## src/rtl/mem_port_arbiter.sv

```systemverilog
// mem_port_arbiter: shares one memory port between MMU, DBUS and IBUS, one transaction at a time
module mem_port_arbiter #(
  parameter int MEM_AW     = 14,
  parameter int STARVE_LIM = 4,
  parameter int TMO_LIM    = 64
) (
  input  logic              clk,
  input  logic              rst_n,
  input  logic              ib_req,
  input  logic [31:0]       ib_addr,
  output logic              ib_ack,
  output logic [31:0]       ib_rdata,
  input  logic              mmu_req,
  input  logic [31:0]       mmu_addr,
  output logic              mmu_ack,
  output logic [31:0]       mmu_rdata,
  input  logic              db_cyc,
  input  logic              db_we,
  input  logic [31:0]       db_addr,
  input  logic [3:0]        db_sel,
  input  logic [31:0]       db_wdata,
  output logic              db_ack,
  output logic              db_err,
  output logic [31:0]       db_rdata,
  output logic              mem_req,
  output logic              mem_we,
  output logic [MEM_AW-1:0] mem_addr,
  output logic [3:0]        mem_sel,
  output logic [31:0]       mem_wdata,
  input  logic              mem_ack,
  input  logic [31:0]       mem_rdata
);
  localparam logic [1:0] IDLE = 2'd0, ISSUE = 2'd1, WAIT = 2'd2, RESP = 2'd3;
  localparam logic [1:0] OWN_IB = 2'd0, OWN_MMU = 2'd1, OWN_DB = 2'd2;
  localparam int SW = $clog2(STARVE_LIM + 1);
  localparam int TW = $clog2(TMO_LIM + 1);
  localparam logic [SW-1:0] STARVE_MAX = SW'(STARVE_LIM);
  localparam logic [TW-1:0] TMO_END = TW'(TMO_LIM - 1);
  logic [1:0]    state, owner, win;
  logic [SW-1:0] starve_cnt;
  logic [TW-1:0] tmo_cnt;
  logic          we_q, err_q, any_req;
  logic [31:0]   win_addr, rd_val;
  logic          unused_addr_bits;
  // winner of an IDLE-cycle grant and the data a completing transaction returns
  always_comb begin
    any_req  = ib_req | mmu_req | db_cyc;
    win      = mmu_req ? OWN_MMU : (ib_req && starve_cnt >= STARVE_MAX) ? OWN_IB : db_cyc ? OWN_DB : OWN_IB;
    win_addr = (win == OWN_MMU) ? mmu_addr : (win == OWN_DB) ? db_addr : ib_addr;
    rd_val   = (mem_ack && !we_q) ? mem_rdata : 32'd0;
  end
  assign unused_addr_bits = ^{win_addr[31:MEM_AW+2], win_addr[1:0]};
  assign mem_req = (state == ISSUE);
  assign mem_we  = mem_req & we_q;
  assign ib_ack  = (state == RESP) && (owner == OWN_IB);
  assign mmu_ack = (state == RESP) && (owner == OWN_MMU);
  assign db_ack  = (state == RESP) && (owner == OWN_DB);
  assign db_err  = db_ack & err_q;
  // transaction sequencing, command latch and per-port response capture
  always_ff @(posedge clk or negedge rst_n) begin
    if (!rst_n) begin
      state     <= IDLE;
      owner     <= OWN_IB;
      we_q      <= 1'b0;
      err_q     <= 1'b0;
      tmo_cnt   <= '0;
      mem_addr  <= '0;
      mem_sel   <= '0;
      mem_wdata <= '0;
      ib_rdata  <= '0;
      mmu_rdata <= '0;
      db_rdata  <= '0;
    end else begin
      case (state)
        IDLE: if (any_req) begin
          state     <= ISSUE;
          owner     <= win;
          we_q      <= (win == OWN_DB) && db_we;
          mem_addr  <= win_addr[MEM_AW+1:2];
          mem_sel   <= (win == OWN_DB) ? db_sel : 4'hF;
          mem_wdata <= (win == OWN_DB) ? db_wdata : 32'd0;
        end
        ISSUE: begin
          state   <= WAIT;
          tmo_cnt <= '0;
          err_q   <= 1'b0;
        end
        WAIT: if (mem_ack || tmo_cnt == TMO_END) begin
          state <= RESP;
          err_q <= !mem_ack;
          if (owner == OWN_IB) ib_rdata <= rd_val;
          if (owner == OWN_MMU) mmu_rdata <= rd_val;
          if (owner == OWN_DB) db_rdata <= rd_val;
        end else tmo_cnt <= tmo_cnt + TW'(1);
        default: state <= IDLE;
      endcase
    end
  end
  // count IDLE grants that bypass a waiting IBUS request
  always_ff @(posedge clk or negedge rst_n) begin
    if (!rst_n) starve_cnt <= '0;
    else if (!ib_req) starve_cnt <= '0;
    else if (state == IDLE && any_req)
      starve_cnt <= (win == OWN_IB) ? '0 : (starve_cnt < STARVE_MAX) ? starve_cnt + SW'(1) : starve_cnt;
  end
endmodule

```

## config.mk

```make
export PLATFORM = asap7
export DESIGN_NAME = mem_port_arbiter
export DESIGN_NICKNAME = d
export VERILOG_FILES = /design/src/rtl/mem_port_arbiter.sv
export SDC_FILE = /design/constraint.sdc
export NUM_CORES = 1
export LEC_CHECK = 0
export ABC_AREA = 1
export BUFFER_PORTS_ARGS = -buffer_cell BUFx2_ASAP7_75t_R
export CORE_MARGIN = 1
export CORE_UTILIZATION = 49
export CORNER = BC
export CTS_BUF_LIST = BUFx8_ASAP7_75t_R
export DETAILED_ROUTE_END_ITERATION = 8
export PLACE_DENSITY = 0.8
export SLEW_MARGIN = 20
export SYNTH_ARGS = -nofsm -noshare
export SYNTH_HDL_FRONTEND = slang
export SYNTH_SLANG_ARGS = --single-unit
```

## constraint.sdc

```tcl
# times in ps, capacitances in fF
create_clock -name clk -period 200 [get_ports clk]
set_input_delay 30 -clock clk [delete_from_list [all_inputs] [get_ports clk]]
set_output_delay 30 -clock clk [all_outputs]
set_load 1 [all_outputs]
```

==> metrics.md, run 1 <==
| Metric | Value |
|---|---|
| Status | `completed` |
| Leading cell types by count after synthesis | `INVx1 (183), DFFASRHQNx1 (162), NOR2x1 (145), AOI21x1 (125), NOR2x2 (73)` |
| Die span in x | `18.3 um` |
| Boundary pin count | `323` |
| Max frequency | `5.04 GHz` |
| Initial Util | `49.5%` |
| M4 Wirelength | `495 um` |
| Post-synth cell types | `32` |
| CP startpoint kind | `register` |
| Global-route wire length before repair | `4790 um` |
| Min-Delay Startpoint | `db_wdata[7]` |
| M3 WL | `1460 um` |
| Slew HR | `70.0%` |
| DP Wirelength | `2250 um` |
| Residual DRC | `0` |
| Final Hold Viols | `0` |
| WS Path Type | `register to register` |
| WP data required | `235 ps` |
| Post-synth top flop | `DFFASRHQNx1` |
| Diodes inserted | `0` |
| Post-synthesis sequential area ratio | `47.0%` |
| Area delta synth->final | `35.3%` |
| CTS max path bufs | `2` |
| Core area | `264 um^2` |
| Largest area contributor in the netlist | `DFFASRHQNx1` |
| Vias | `9742` |
| Max-Cap Viols | `0` |
| Root Buffer | `BUFx8` |
| R2R Path Start | `tmo_cnt[0]` |
| CTS Buf Count | `17` |
| RSZ-0062 raised after global routing | `yes` |
| Via density per instance | `6.13` |
| CP arrival | `234 ps` |
| Nets | `1628` |
| Routability congestion estimate from global placement | `0.570` |
| Hold_ws | `1.08 ps` |
| Share of cells above drive strength 1 | `38.0%` |
| P per Cell Area | `38600 nW/um^2` |
| Max-slew violations | `0` |
| Routed Antenna Nets | `0` |
| Initial drt markers | `136` |
| CTS tree | `done` |
| Most common cell in the netlist | `INVx1` |
| Die Ht | `18.3 um` |
| Gr usage total | `11.0%` |
| P_leak | `86.5 nW` |
| Peak supply drop | `14800 uV` |
| CP Capture Type | `register` |
| Syn Inst Count | `912` |
| Final setup violation count | `0` |
| Pin count of the biggest net entering global routing | `52` |
| M2 wire length | `997 um` |
| Worst Hold Class | `input pin to register` |
| IO Port Bufs | `268` |
| Clk slew on worst S/H paths | `20 ps` |
| Vias in the first global route | `9311` |
| Htree depth | `4` |
| Synth area leaders | `DFFASRHQNx1 (47%), AOI21x1 (11%), NOR2x1 (9.7%)` |
| Worst-Margin Slew | `96.0 ps` |
| Cell area after synthesis | `131 um^2` |
| Synth async-reset ratio | `100%` |
| Tmin final | `199 ps` |
| Syn avg cell area | `0.143 um^2` |
| Clock latency on the worst-skew pair | `50 ps` |
| CP max FO | `13` |
| Worst hold endpoint | `mem_wdata[7]` |
| Post-synth top area share | `47.0%` |
| R2R depth | `7` |
| Final period util | `99.3%` |
| R2R Setup Slk | `1 ps` |
| Routed length per instance | `1.91 um` |
| DRT Pass-1 Iters | `4` |
| Placed Cells | `1485` |
| YS warnings | `1` |
| Row Count | `60` |
| Die area | `336 um^2` |
| Seq cells post-synth | `162` |
| Cell Count, Final, Fillers Out | `1590` |
| Clock skew | `4.06 ps` |
| Clock Sinks | `162` |
| Hold-critical path depth | `3` |
| WL final | `3040 um` |
| Reg2Reg Capture Point | `db_rdata[0]` |
| Gr ovfl total | `0` |
placed cells by master (no fill, tap or decap), drive strengths merged, types with 8 or more instances in the layout:
master	n
AO21	8
OAI21	16
AOI21	125
TIEHI	162
NOR2	218
DFFASRHQN	162
INV	195
AND3	40
OA21	14
NAND2	37
BUF	434
AO22	33
sequential cells by signal (all words and copies together) (netlist names), 2 cells and up:
signal	count
state	2
owner	2
ib_rdata	32
mem_addr	14
starve_cnt	3
db_rdata	32
mem_wdata	32
mem_sel	4
mmu_rdata	32
tmo_cnt	7
critical path, cell delays in order (launching register included):
cell         delay, ps
DFFASRHQNx1         49
NOR2x2              17
NAND2x2             13
OAI21x1             25
NAND3x2             20
BUFx10              24
NOR2x1              14
NOR2x1               9
how the worst max path moves through the flow:
stage / startpoint / end / slack (ps)
6_report: tmo_cnt[0] / db_rdata[0] / 1
5_1_grt: tmo_cnt[0] / db_rdata[0] / -4
4_1_cts: owner[0] / mmu_ack / 0.2
3_5_place_dp: tmo_cnt[0] / mmu_rdata[30] / 4
3_3_place_gp: tmo_cnt[4] / mmu_rdata[30] / 6
2_1_floorplan: tmo_cnt[0] / mmu_rdata[29] / -5
logic make-up (layout without fill, tap and decap cells):
| family | after synthesis | after routing | share of synthesized area, % |
|---|---|---|---|
| AND/OR/NAND/NOR | 309 | 309 | 24.6 |
| buffers and inverters | 237 | 634 | 10.0 |
| AO/OA/AOI/OAI | 201 | 201 | 18.1 |
| flip-flops | 162 | 162 | 47.0 |
| XOR/XNOR | 2 | 2 | 0.245 |
| other | 1 | 162 | 0.0335 |
cell type report:
| class | instances | area, um^2 |
|---|---|---|
| fill | 1340 | 87.3 |
| sequential | 162 | 61.4 |
| multi-input combinational | 512 | 56.7 |
| timing repair buffer | 416 | 34.4 |
| inverter | 186 | 8.27 |
| tie | 162 | 7.09 |
| tap | 120 | 3.50 |
| clock buffer | 18 | 3.15 |
| clock inverter | 14 | 2.46 |
report_power, final:
part / switching, mW / total (mW) / internal [mW]
clock network: 0.533 / 0.995 / 0.462
registers: 0.200 / 2.20 / 2.00
logic: 2.13 / 3.63 / 1.49
timing repair:
item                       in CTS  in global routing
setup endpoints to repair       5                 79
hold buffers                   53                  6
setup buffers                   8                  7
gates resized for setup        12                 17
pin swaps                       0                  6
gates cloned                    0                  1
hold endpoints to repair       77                  5
metal layers:
metal	GRT usage (%)	share of wire, %
M6	0	0
M7	0	0
M5	2.61	2.9
M2	24.1	33
M4	6.15	16
M3	21.6	48
metrics by stage:
stage                     cell area [um^2]  utilization [%]  power [mW]  setup TNS [ps]  worst slack [ps]
after CTS                              175             66.3        6.80               0             0.168
after detailed placement               165             62.3        5.74               0              3.58
after floorplan                        138                -        4.64            -264             -5.12
final                                  177             67.0        6.83               0              1.48
after global placement                 165             62.3        5.69               0              5.71
after global routing                   177             67.0        7.08           -59.6             -3.97
No activity file was read; power rests on OpenSTA's default activity.
==> inputs of run 2 (changes only) <==
--- a/config.mk
+++ b/config.mk
@@ -6,12 +6,12 @@
 export NUM_CORES = 1
 export LEC_CHECK = 0
 export ABC_AREA = 1
-export BUFFER_PORTS_ARGS = -buffer_cell BUFx2_ASAP7_75t_R
 export CORE_MARGIN = 1
-export CORE_UTILIZATION = 49
+export CORE_UTILIZATION = 59
 export CORNER = BC
 export CTS_BUF_LIST = BUFx8_ASAP7_75t_R
 export DETAILED_ROUTE_END_ITERATION = 8
+export DONT_BUFFER_PORTS = 1
 export PLACE_DENSITY = 0.8
 export SLEW_MARGIN = 20
 export SYNTH_ARGS = -nofsm -noshare
==> run 2 against run 1 <==
Against the previous run:
- the flow now finishes with violations (setup timing)
- largest cell class unchanged
- cell area is 7.6% lower
- critical endpoint is now mmu_rdata[28]
- routed wire length is 0.95% lower
- power is 6.0% lower
- sequential cell count stayed put
- core utilization is 8.5 points higher
- via count is 3.8% lower
- sequential share of layout area is 2.9 points higher
- first-iteration DRC count is 44% higher
==> metrics.md, run 2 (synthesis results as in run 1) <==
| Metric | Value |
|---|---|
| Status | `finished, violations left (was completed)` |
| Failing checks | `setup timing` |
| Clock Sinks | `162 (unchanged)` |
| Via density per instance | `6.67 (was 6.13)` |
| Gr ovfl total | `0 (unchanged)` |
| Worst Hold Class | `input pin to register (unchanged)` |
| Clk slew on worst S/H paths | `15 ps (was 20 ps)` |
| Most common cell after layout, fill and taps aside | `INVx1 (was BUFx2)` |
| Final period util | `101% (was 99.3%)` |
| IO Port Bufs | `0 (was 268)` |
| CP Capture Type | `register (unchanged)` |
| M4 Wirelength | `504 um (was 495 um)` |
| Initial Util | `60.4% (was 49.5%)` |
| Diodes inserted | `0 (unchanged)` |
| CP arrival | `236 ps (was 234 ps)` |
| Tmin final | `202 ps (was 199 ps)` |
| M3 WL | `1470 um (was 1460 um)` |
| DP Wirelength | `1950 um (was 2250 um)` |
| Die Ht | `16.9 um (was 18.3 um)` |
| Pin count of the biggest net entering global routing | `163 (was 52)` |
| Initial drt markers | `196 (was 136)` |
| M2 wire length | `895 um (was 997 um)` |
| Global-route wire length before repair | `4460 um (was 4790 um)` |
| Vias | `9368 (was 9742)` |
| Dpl ws | `3.99 ps (was 3.58 ps)` |
| DRT Pass-1 Iters | `4 (unchanged)` |
| Worst hold endpoint | `db_rdata[11] (was mem_wdata[7])` |
| Area delta synth->final | `25.0% (was 35.3%)` |
| Max-slew violations | `0 (unchanged)` |
| WS Path Type | `register to register (unchanged)` |
| Placed Cells | `1186 (was 1485)` |
| Max frequency | `4.96 GHz (was 5.04 GHz)` |
| CTS Buf Count | `17 (unchanged)` |
| Peak supply drop | `14800 uV (about the same)` |
| Reg2Reg Capture Point | `mmu_rdata[28] (was db_rdata[0])` |
| Htree depth | `4 (unchanged)` |
| P_leak | `76.8 nW (was 86.5 nW)` |
| Final setup violation count | `13 (was 0)` |
| Core area | `217 um^2 (was 264 um^2)` |
| CP startpoint kind | `register (unchanged)` |
| Gr usage total | `12.3% (was 11.0%)` |
| Min-Delay Startpoint | `mem_rdata[11] (was db_wdata[7])` |
| RSZ-0062 raised after global routing | `yes (unchanged)` |
| Nets | `1454 (was 1628)` |
| Hold-critical path depth | `3 (unchanged)` |
| WP data required | `234 ps (was 235 ps)` |
| Final Hold Viols | `0 (unchanged)` |
| Residual DRC | `0 (unchanged)` |
| Share of cells above drive strength 1 | `29.9% (was 38.0%)` |
| Row Count | `54 (was 60)` |
| Max-Cap Viols | `0 (unchanged)` |
| R2R Path Start | `tmo_cnt[0] (unchanged)` |
| Boundary pin count | `323 (unchanged)` |
| Die area | `285 um^2 (was 336 um^2)` |
| R2R depth | `8 (was 7)` |
| P per Cell Area | `39300 nW/um^2 (was 38600 nW/um^2)` |
| Clock latency on the worst-skew pair | `51 ps (was 50 ps)` |
| CP max FO | `8 (was 13)` |
| Routability congestion estimate from global placement | `0.563 (was 0.570)` |
| Vias in the first global route | `8467 (was 9311)` |
| Slew HR | `50.1% (was 70.0%)` |
| Cell Count, Final, Fillers Out | `1404 (was 1590)` |
| R2R Setup Slk | `-2 ps (was 1 ps)` |
| CTS max path bufs | `2 (unchanged)` |
| CTS tree | `done (unchanged)` |
| Post-route setup slack | `-1.67 ps (was 1.48 ps)` |
| Clock skew | `6.06 ps (was 4.06 ps)` |
| Root Buffer | `BUFx8 (unchanged)` |
| Routed length per instance | `2.15 um (was 1.91 um)` |
| Commonest cells after routing, fill and taps aside | `INVx1 (182), BUFx2 (172), DFFASRHQNx1 (162), TIEHIx1 (162), NOR2x1 (139) (was BUFx2 (324), INVx1 (182), DFFASRHQNx1 (162), TIEHIx1 (162), NOR2x1 (140))` |
| Die span in x | `16.9 um (was 18.3 um)` |
| Worst-Margin Slew | `160 ps (was 96.0 ps)` |
| Routed Antenna Nets | `0 (unchanged)` |
| WL final | `3020 um (was 3040 um)` |
[run 2: changes by cell type in the layout (fill, tap and decap cells not counted), moves of 2 or more]
cell	previous run	this run
BUFx2	324	172
BUFx12f	1	3
BUFx10	2	0
BUFx6f	32	19
BUFx3	53	43
BUFx16f	0	2
[run 2: area by class of cell]
class | instances | area (um^2)
clock buffer | 17 | 2.97
sequential | 162 | 61.4
timing repair buffer | 242 | 20.9
tap | 108 | 3.15
multi-input combinational | 512 | 56.6
fill | 987 | 53.1
tie | 162 | 7.09
inverter | 186 | 8.24
clock inverter | 15 | 3.02
[run 2: how the worst max path moves through the flow]
stage | to | slack, ps | from
global route | mmu_rdata[11] | -7 | tmo_cnt[0]
detailed placement | mmu_rdata[25] | 4 | tmo_cnt[0]
CTS | mem_we | 0.3 | we_q
global placement | mmu_rdata[28] | 6 | tmo_cnt[0]
finish | mmu_rdata[28] | -2 | tmo_cnt[0]
floorplan | mmu_rdata[29] | -5 | tmo_cnt[0]
[run 2: per-layer routing]
metal  vias up  part of all wire (%)  GRT usage (%)
M1        3374                     -              -
M2        4983                    30           26.1
M3         860                    49           24.2
M4         149                    17           6.76
M5           2                   4.5           3.27
M6           0                  0.20          0.244
M7           -                     0              0
[run 2: metrics by stage]
stage	cell area [um^2]	hold WS (ps)	setup TNS (ps)	power, mW	util, %
finish	163	0.888	-10.1	6.42	75.5
detailed placement	142	21.0	0	5.02	65.6
global route	163	0.00546	-334	6.64	75.5
global placement	142	21.0	0	4.98	65.6
CTS	158	0.158	0	6.29	73.0
floorplan	138	13.1	-264	4.64	-
[run 2: worst max-delay path, stage by stage, from the launching register on]
cell,delay (ps)
DFFASRHQNx1,49
NOR2x2,17
NAND2x2,14
OAI21x1,14
BUFx3,23
NAND3x2,20
BUFx6f,20
NOR2x1,13
NOR2x2,9
[run 2: where the power goes]
group	total [mW]	switching [mW]	internal, mW
Sequential	2.21	0.206	2.00
Combinational	3.21	2.04	1.17
Clock	0.998	0.550	0.448
[run 2: timing repair]
| item | in CTS | in global routing |
|---|---|---|
| hold endpoints to repair | 217 | 49 |
| setup buffers | 5 | 5 |
| gates cloned | 0 | 1 |
| hold buffers | 131 | 42 |
| setup endpoints to repair | 3 | 105 |
| pin swaps | 0 | 8 |
==> inputs of run 3 (changes only) <==
--- a/config.mk
+++ b/config.mk
@@ -6,13 +6,17 @@
 export NUM_CORES = 1
 export LEC_CHECK = 0
 export ABC_AREA = 1
+export CELL_PAD_IN_SITES_DETAIL_PLACEMENT = 2
+export CELL_PAD_IN_SITES_GLOBAL_PLACEMENT = 2
 export CORE_MARGIN = 1
-export CORE_UTILIZATION = 59
+export CORE_UTILIZATION = 37
 export CORNER = BC
 export CTS_BUF_LIST = BUFx8_ASAP7_75t_R
 export DETAILED_ROUTE_END_ITERATION = 8
 export DONT_BUFFER_PORTS = 1
-export PLACE_DENSITY = 0.8
+export GPL_TIMING_DRIVEN = 0
+export HOLD_SLACK_MARGIN = 3.0
+export PLACE_DENSITY = 0.79
 export SLEW_MARGIN = 20
 export SYNTH_ARGS = -nofsm -noshare
 export SYNTH_HDL_FRONTEND = slang
==> run 3 against run 2 <==
Against the previous run:
- sequential cell count stayed put
- final cell count is 9.8% higher
- core utilization decreased by 25 points
- die area increased by 52%
- the flow still finishes with violations (setup timing)
- global-route usage decreased by 0.29 points
- power increased by 3.9%
- highest routed layer is now M5
- worst hold slack improved by 3.8 ps
- clock skew fell by 1.8 ps
- non-clock buffer count rose by 108
==> metrics.md, run 3 (synthesis results as in run 1) <==
| Metric | Value |
|---|---|
| Status | `finished, violations left (unchanged)` |
| Failing checks | `setup timing (unchanged)` |
| WS Path Type | `register to register (unchanged)` |
| Psw | `2.93 mW (was 2.80 mW)` |
| Clock skew | `4.22 ps (was 6.06 ps)` |
| P_leak | `91.3 nW (was 76.8 nW)` |
| Max-slew violations | `0 (unchanged)` |
| GR peak layer | `M3 (was M2)` |
| Max-Cap Viols | `0 (unchanged)` |
| Boundary pin count | `323 (unchanged)` |
| Routed length per instance | `2.77 um (was 2.15 um)` |
| Comb power frac | `51.8% (was 50.0%)` |
| Die area | `433 um^2 (was 285 um^2)` |
| Clock latency on the worst-skew pair | `51 ps (about the same)` |
| Internal Power | `3.74 mW (was 3.62 mW)` |
| GR Layer Usage M3 | `24.9% (was 24.2%)` |
| Layout filler cell count | `2291 (was 987)` |
| Gr ovfl total | `0 (unchanged)` |
| Initial Util | `37.5% (was 60.4%)` |
| Final setup violation count | `93 (was 13)` |
| Core area | `349 um^2 (was 217 um^2)` |
| M3 WL | `2110 um (was 1470 um)` |
| Nets | `1562 (was 1454)` |
| Final Hold Viols | `0 (unchanged)` |
| M4 Wirelength | `517 um (was 504 um)` |
| WL final | `4270 um (was 3020 um)` |
| Die span in x | `20.8 um (was 16.9 um)` |
| Placed instance area | `142 um^2 (about the same)` |
| Pin count of the biggest net entering global routing | `163 (unchanged)` |
| Post-route cell area | `177 um^2 (was 163 um^2)` |
| IO Port Bufs | `0 (unchanged)` |
| Slew HR | `57.2% (was 50.1%)` |
| CP startpoint kind | `register (unchanged)` |
| Htree depth | `4 (unchanged)` |
| CP max FO | `5 (was 8)` |
| Post-route setup slack | `-9.43 ps (was -1.67 ps)` |
| CTS max path bufs | `2 (unchanged)` |
| CP arrival | `244 ps (was 236 ps)` |
| M2 Use GR | `24.9% (was 26.1%)` |
| Sequential share of power | `33.6% (was 34.4%)` |
| Seq. cell area | `61.4 um^2 (unchanged)` |
| Vias in the first global route | `10.1k (was 8467)` |
| Diodes inserted | `0 (unchanged)` |
| DRT Pass-1 Iters | `4 (unchanged)` |
| Routability congestion estimate from global placement | `0.556 (was 0.563)` |
| Clock Sinks | `162 (unchanged)` |
| Final period util | `105% (was 101%)` |
| DP Wirelength | `2430 um (was 1950 um)` |
| CP Capture Type | `register (unchanged)` |
| Most common cell after layout, fill and taps aside | `BUFx2 (was INVx1)` |
| Area delta synth->final | `35.6% (was 25.0%)` |
| Initial drt markers | `143 (was 196)` |
| Setup TNS | `-536 ps (was -10.1 ps)` |
| Gr usage total | `12.0% (was 12.3%)` |
| Routed Antenna Nets | `0 (unchanged)` |
| WP data required | `235 ps (was 234 ps)` |
| P per Cell Area | `37600 nW/um^2 (was 39300 nW/um^2)` |
| Peak supply drop | `8250 uV (was 14800 uV)` |
| Die Ht | `20.8 um (was 16.9 um)` |
| Max frequency | `4.77 GHz (was 4.96 GHz)` |
| M2 wire length | `1520 um (was 895 um)` |
| Worst Hold Class | `input pin to register (unchanged)` |
| Share of cells above drive strength 1 | `39.0% (was 29.9%)` |
| Tmin final | `209 ps (was 202 ps)` |
| Residual DRC | `0 (unchanged)` |
| Clk slew on worst S/H paths | `17 ps (was 15 ps)` |
| Global-route wire length before repair | `6280 um (was 4460 um)` |
| Root Buffer | `BUFx8 (unchanged)` |
| Switching power share of the total | `43.9% (was 43.6%)` |
| Worst-Margin Slew | `137 ps (was 160 ps)` |
| Commonest cells after routing, fill and taps aside | `BUFx2 (265), INVx1 (181), DFFASRHQNx1 (162), TIEHIx1 (162), NOR2x2 (131) (was INVx1 (182), BUFx2 (172), DFFASRHQNx1 (162), TIEHIx1 (162), NOR2x1 (139))` |
| Utilization after layout | `50.8% (was 75.5%)` |
| Area taken by multi-input logic gates | `60.1 um^2 (was 56.6 um^2)` |
| Via density per instance | `6.63 (was 6.67)` |
| CTS Buf Count | `17 (unchanged)` |
| Vias | `10.2k (was 9368)` |
| RSZ-0062 raised after global routing | `yes (unchanged)` |
| M4 Use GR | `6.16% (was 6.76%)` |
| Clk pwr share | `14.7% (was 15.5%)` |
| CTS tree | `done (unchanged)` |
| Row Count | `69 (was 54)` |
==> run 3: changes by cell type in the layout (fill, tap and decap cells not counted), moves of 4 or more <==
cell,previous run,this run
BUFx6f,19,24
NOR2x2,79,131
BUFx12f,3,17
INVx2,4,8
BUFx2,172,265
NOR2x1,139,87
==> run 3: worst max-delay path, stage by stage, from the launching register on <==
cell and delay [ps]:
DFFASRHQNx1 48, NOR2x1 22, NAND2x2 14, OAI21x1 20
BUFx6f 20, NAND3x2 12, BUFx6f 17, BUFx6f 14
NOR2x1 12, NOR2x2 9
==> run 3: timing repair <==
item                                   CTS  global route
endpoints found under the hold margin  279             4
setup endpoints to repair              159           139
pin swaps                               74            40
cloned                                  12             0
hold buffers                           240             2
setup buffers                           39             8
==> run 3: final cells by class <==
type,count,share of cell area [%]
timing repair buffer,301,14.5
multi-input combinational,512,33.9
inverter,186,4.65
clock inverter,12,0.773
tie,162,4.00
tap,138,2.27
buffer,49,3.31
sequential,162,34.6
clock buffer,20,1.97
==> run 3: power by group through the flow <==
stage          Combinational, mW  Sequential [mW]  Clock (mW)
2_1_floorplan               2.41             2.23           0
6_report                    3.45             2.24       0.978
3_3_place_gp                2.75             2.25           0
4_1_cts                     3.33             2.21       0.984
3_5_place_dp                2.79             2.26           0
5_1_grt                     3.62             2.26        1.02
==> run 3: path summary, 6_finish.rpt <==
check | startpoint | to | slack (ps) | cells past startpoint
min in group asynchronous | rst_n | mmu_rdata[17] | 8 | 3
max in group asynchronous | rst_n | mmu_rdata[26] | 91 | 4
worst min register to register | tmo_cnt[6] | tmo_cnt[6] | 41 | 1
worst max-delay path | tmo_cnt[2] | mmu_rdata[27] | -9 | 9
worst min-delay path | db_addr[10] | mem_addr[8] | 5 | 4
worst max register to register | tmo_cnt[2] | mmu_rdata[27] | -9 | 9
==> run 3: per-stage QoR <==
stage | hold slack (ps) | power [mW] | setup WS (ps) | std cells
after global placement | 21.2 | 4.99 | -29.1 | 1211
after detailed placement | 20.9 | 5.04 | -30.1 | 1211
after CTS | 3.13 | 6.52 | -11.7 | 1533
after global routing | 3.69 | 6.90 | -15.5 | 1542
after floorplan | 13.1 | 4.64 | -5.12 | 1073
final | 4.67 | 6.66 | -9.43 | 1542
==> run 3: layer usage <==
| metal | part of all wire (%) | vias to the layer above |
|---|---|---|
| M7 | 0 | - |
| M5 | 2.7 | 0 |
| M4 | 12 | 132 |
| M6 | 0 | 0 |
| M2 | 36 | 5801 |
| M3 | 49 | 708 |
| M1 | - | 3590 |
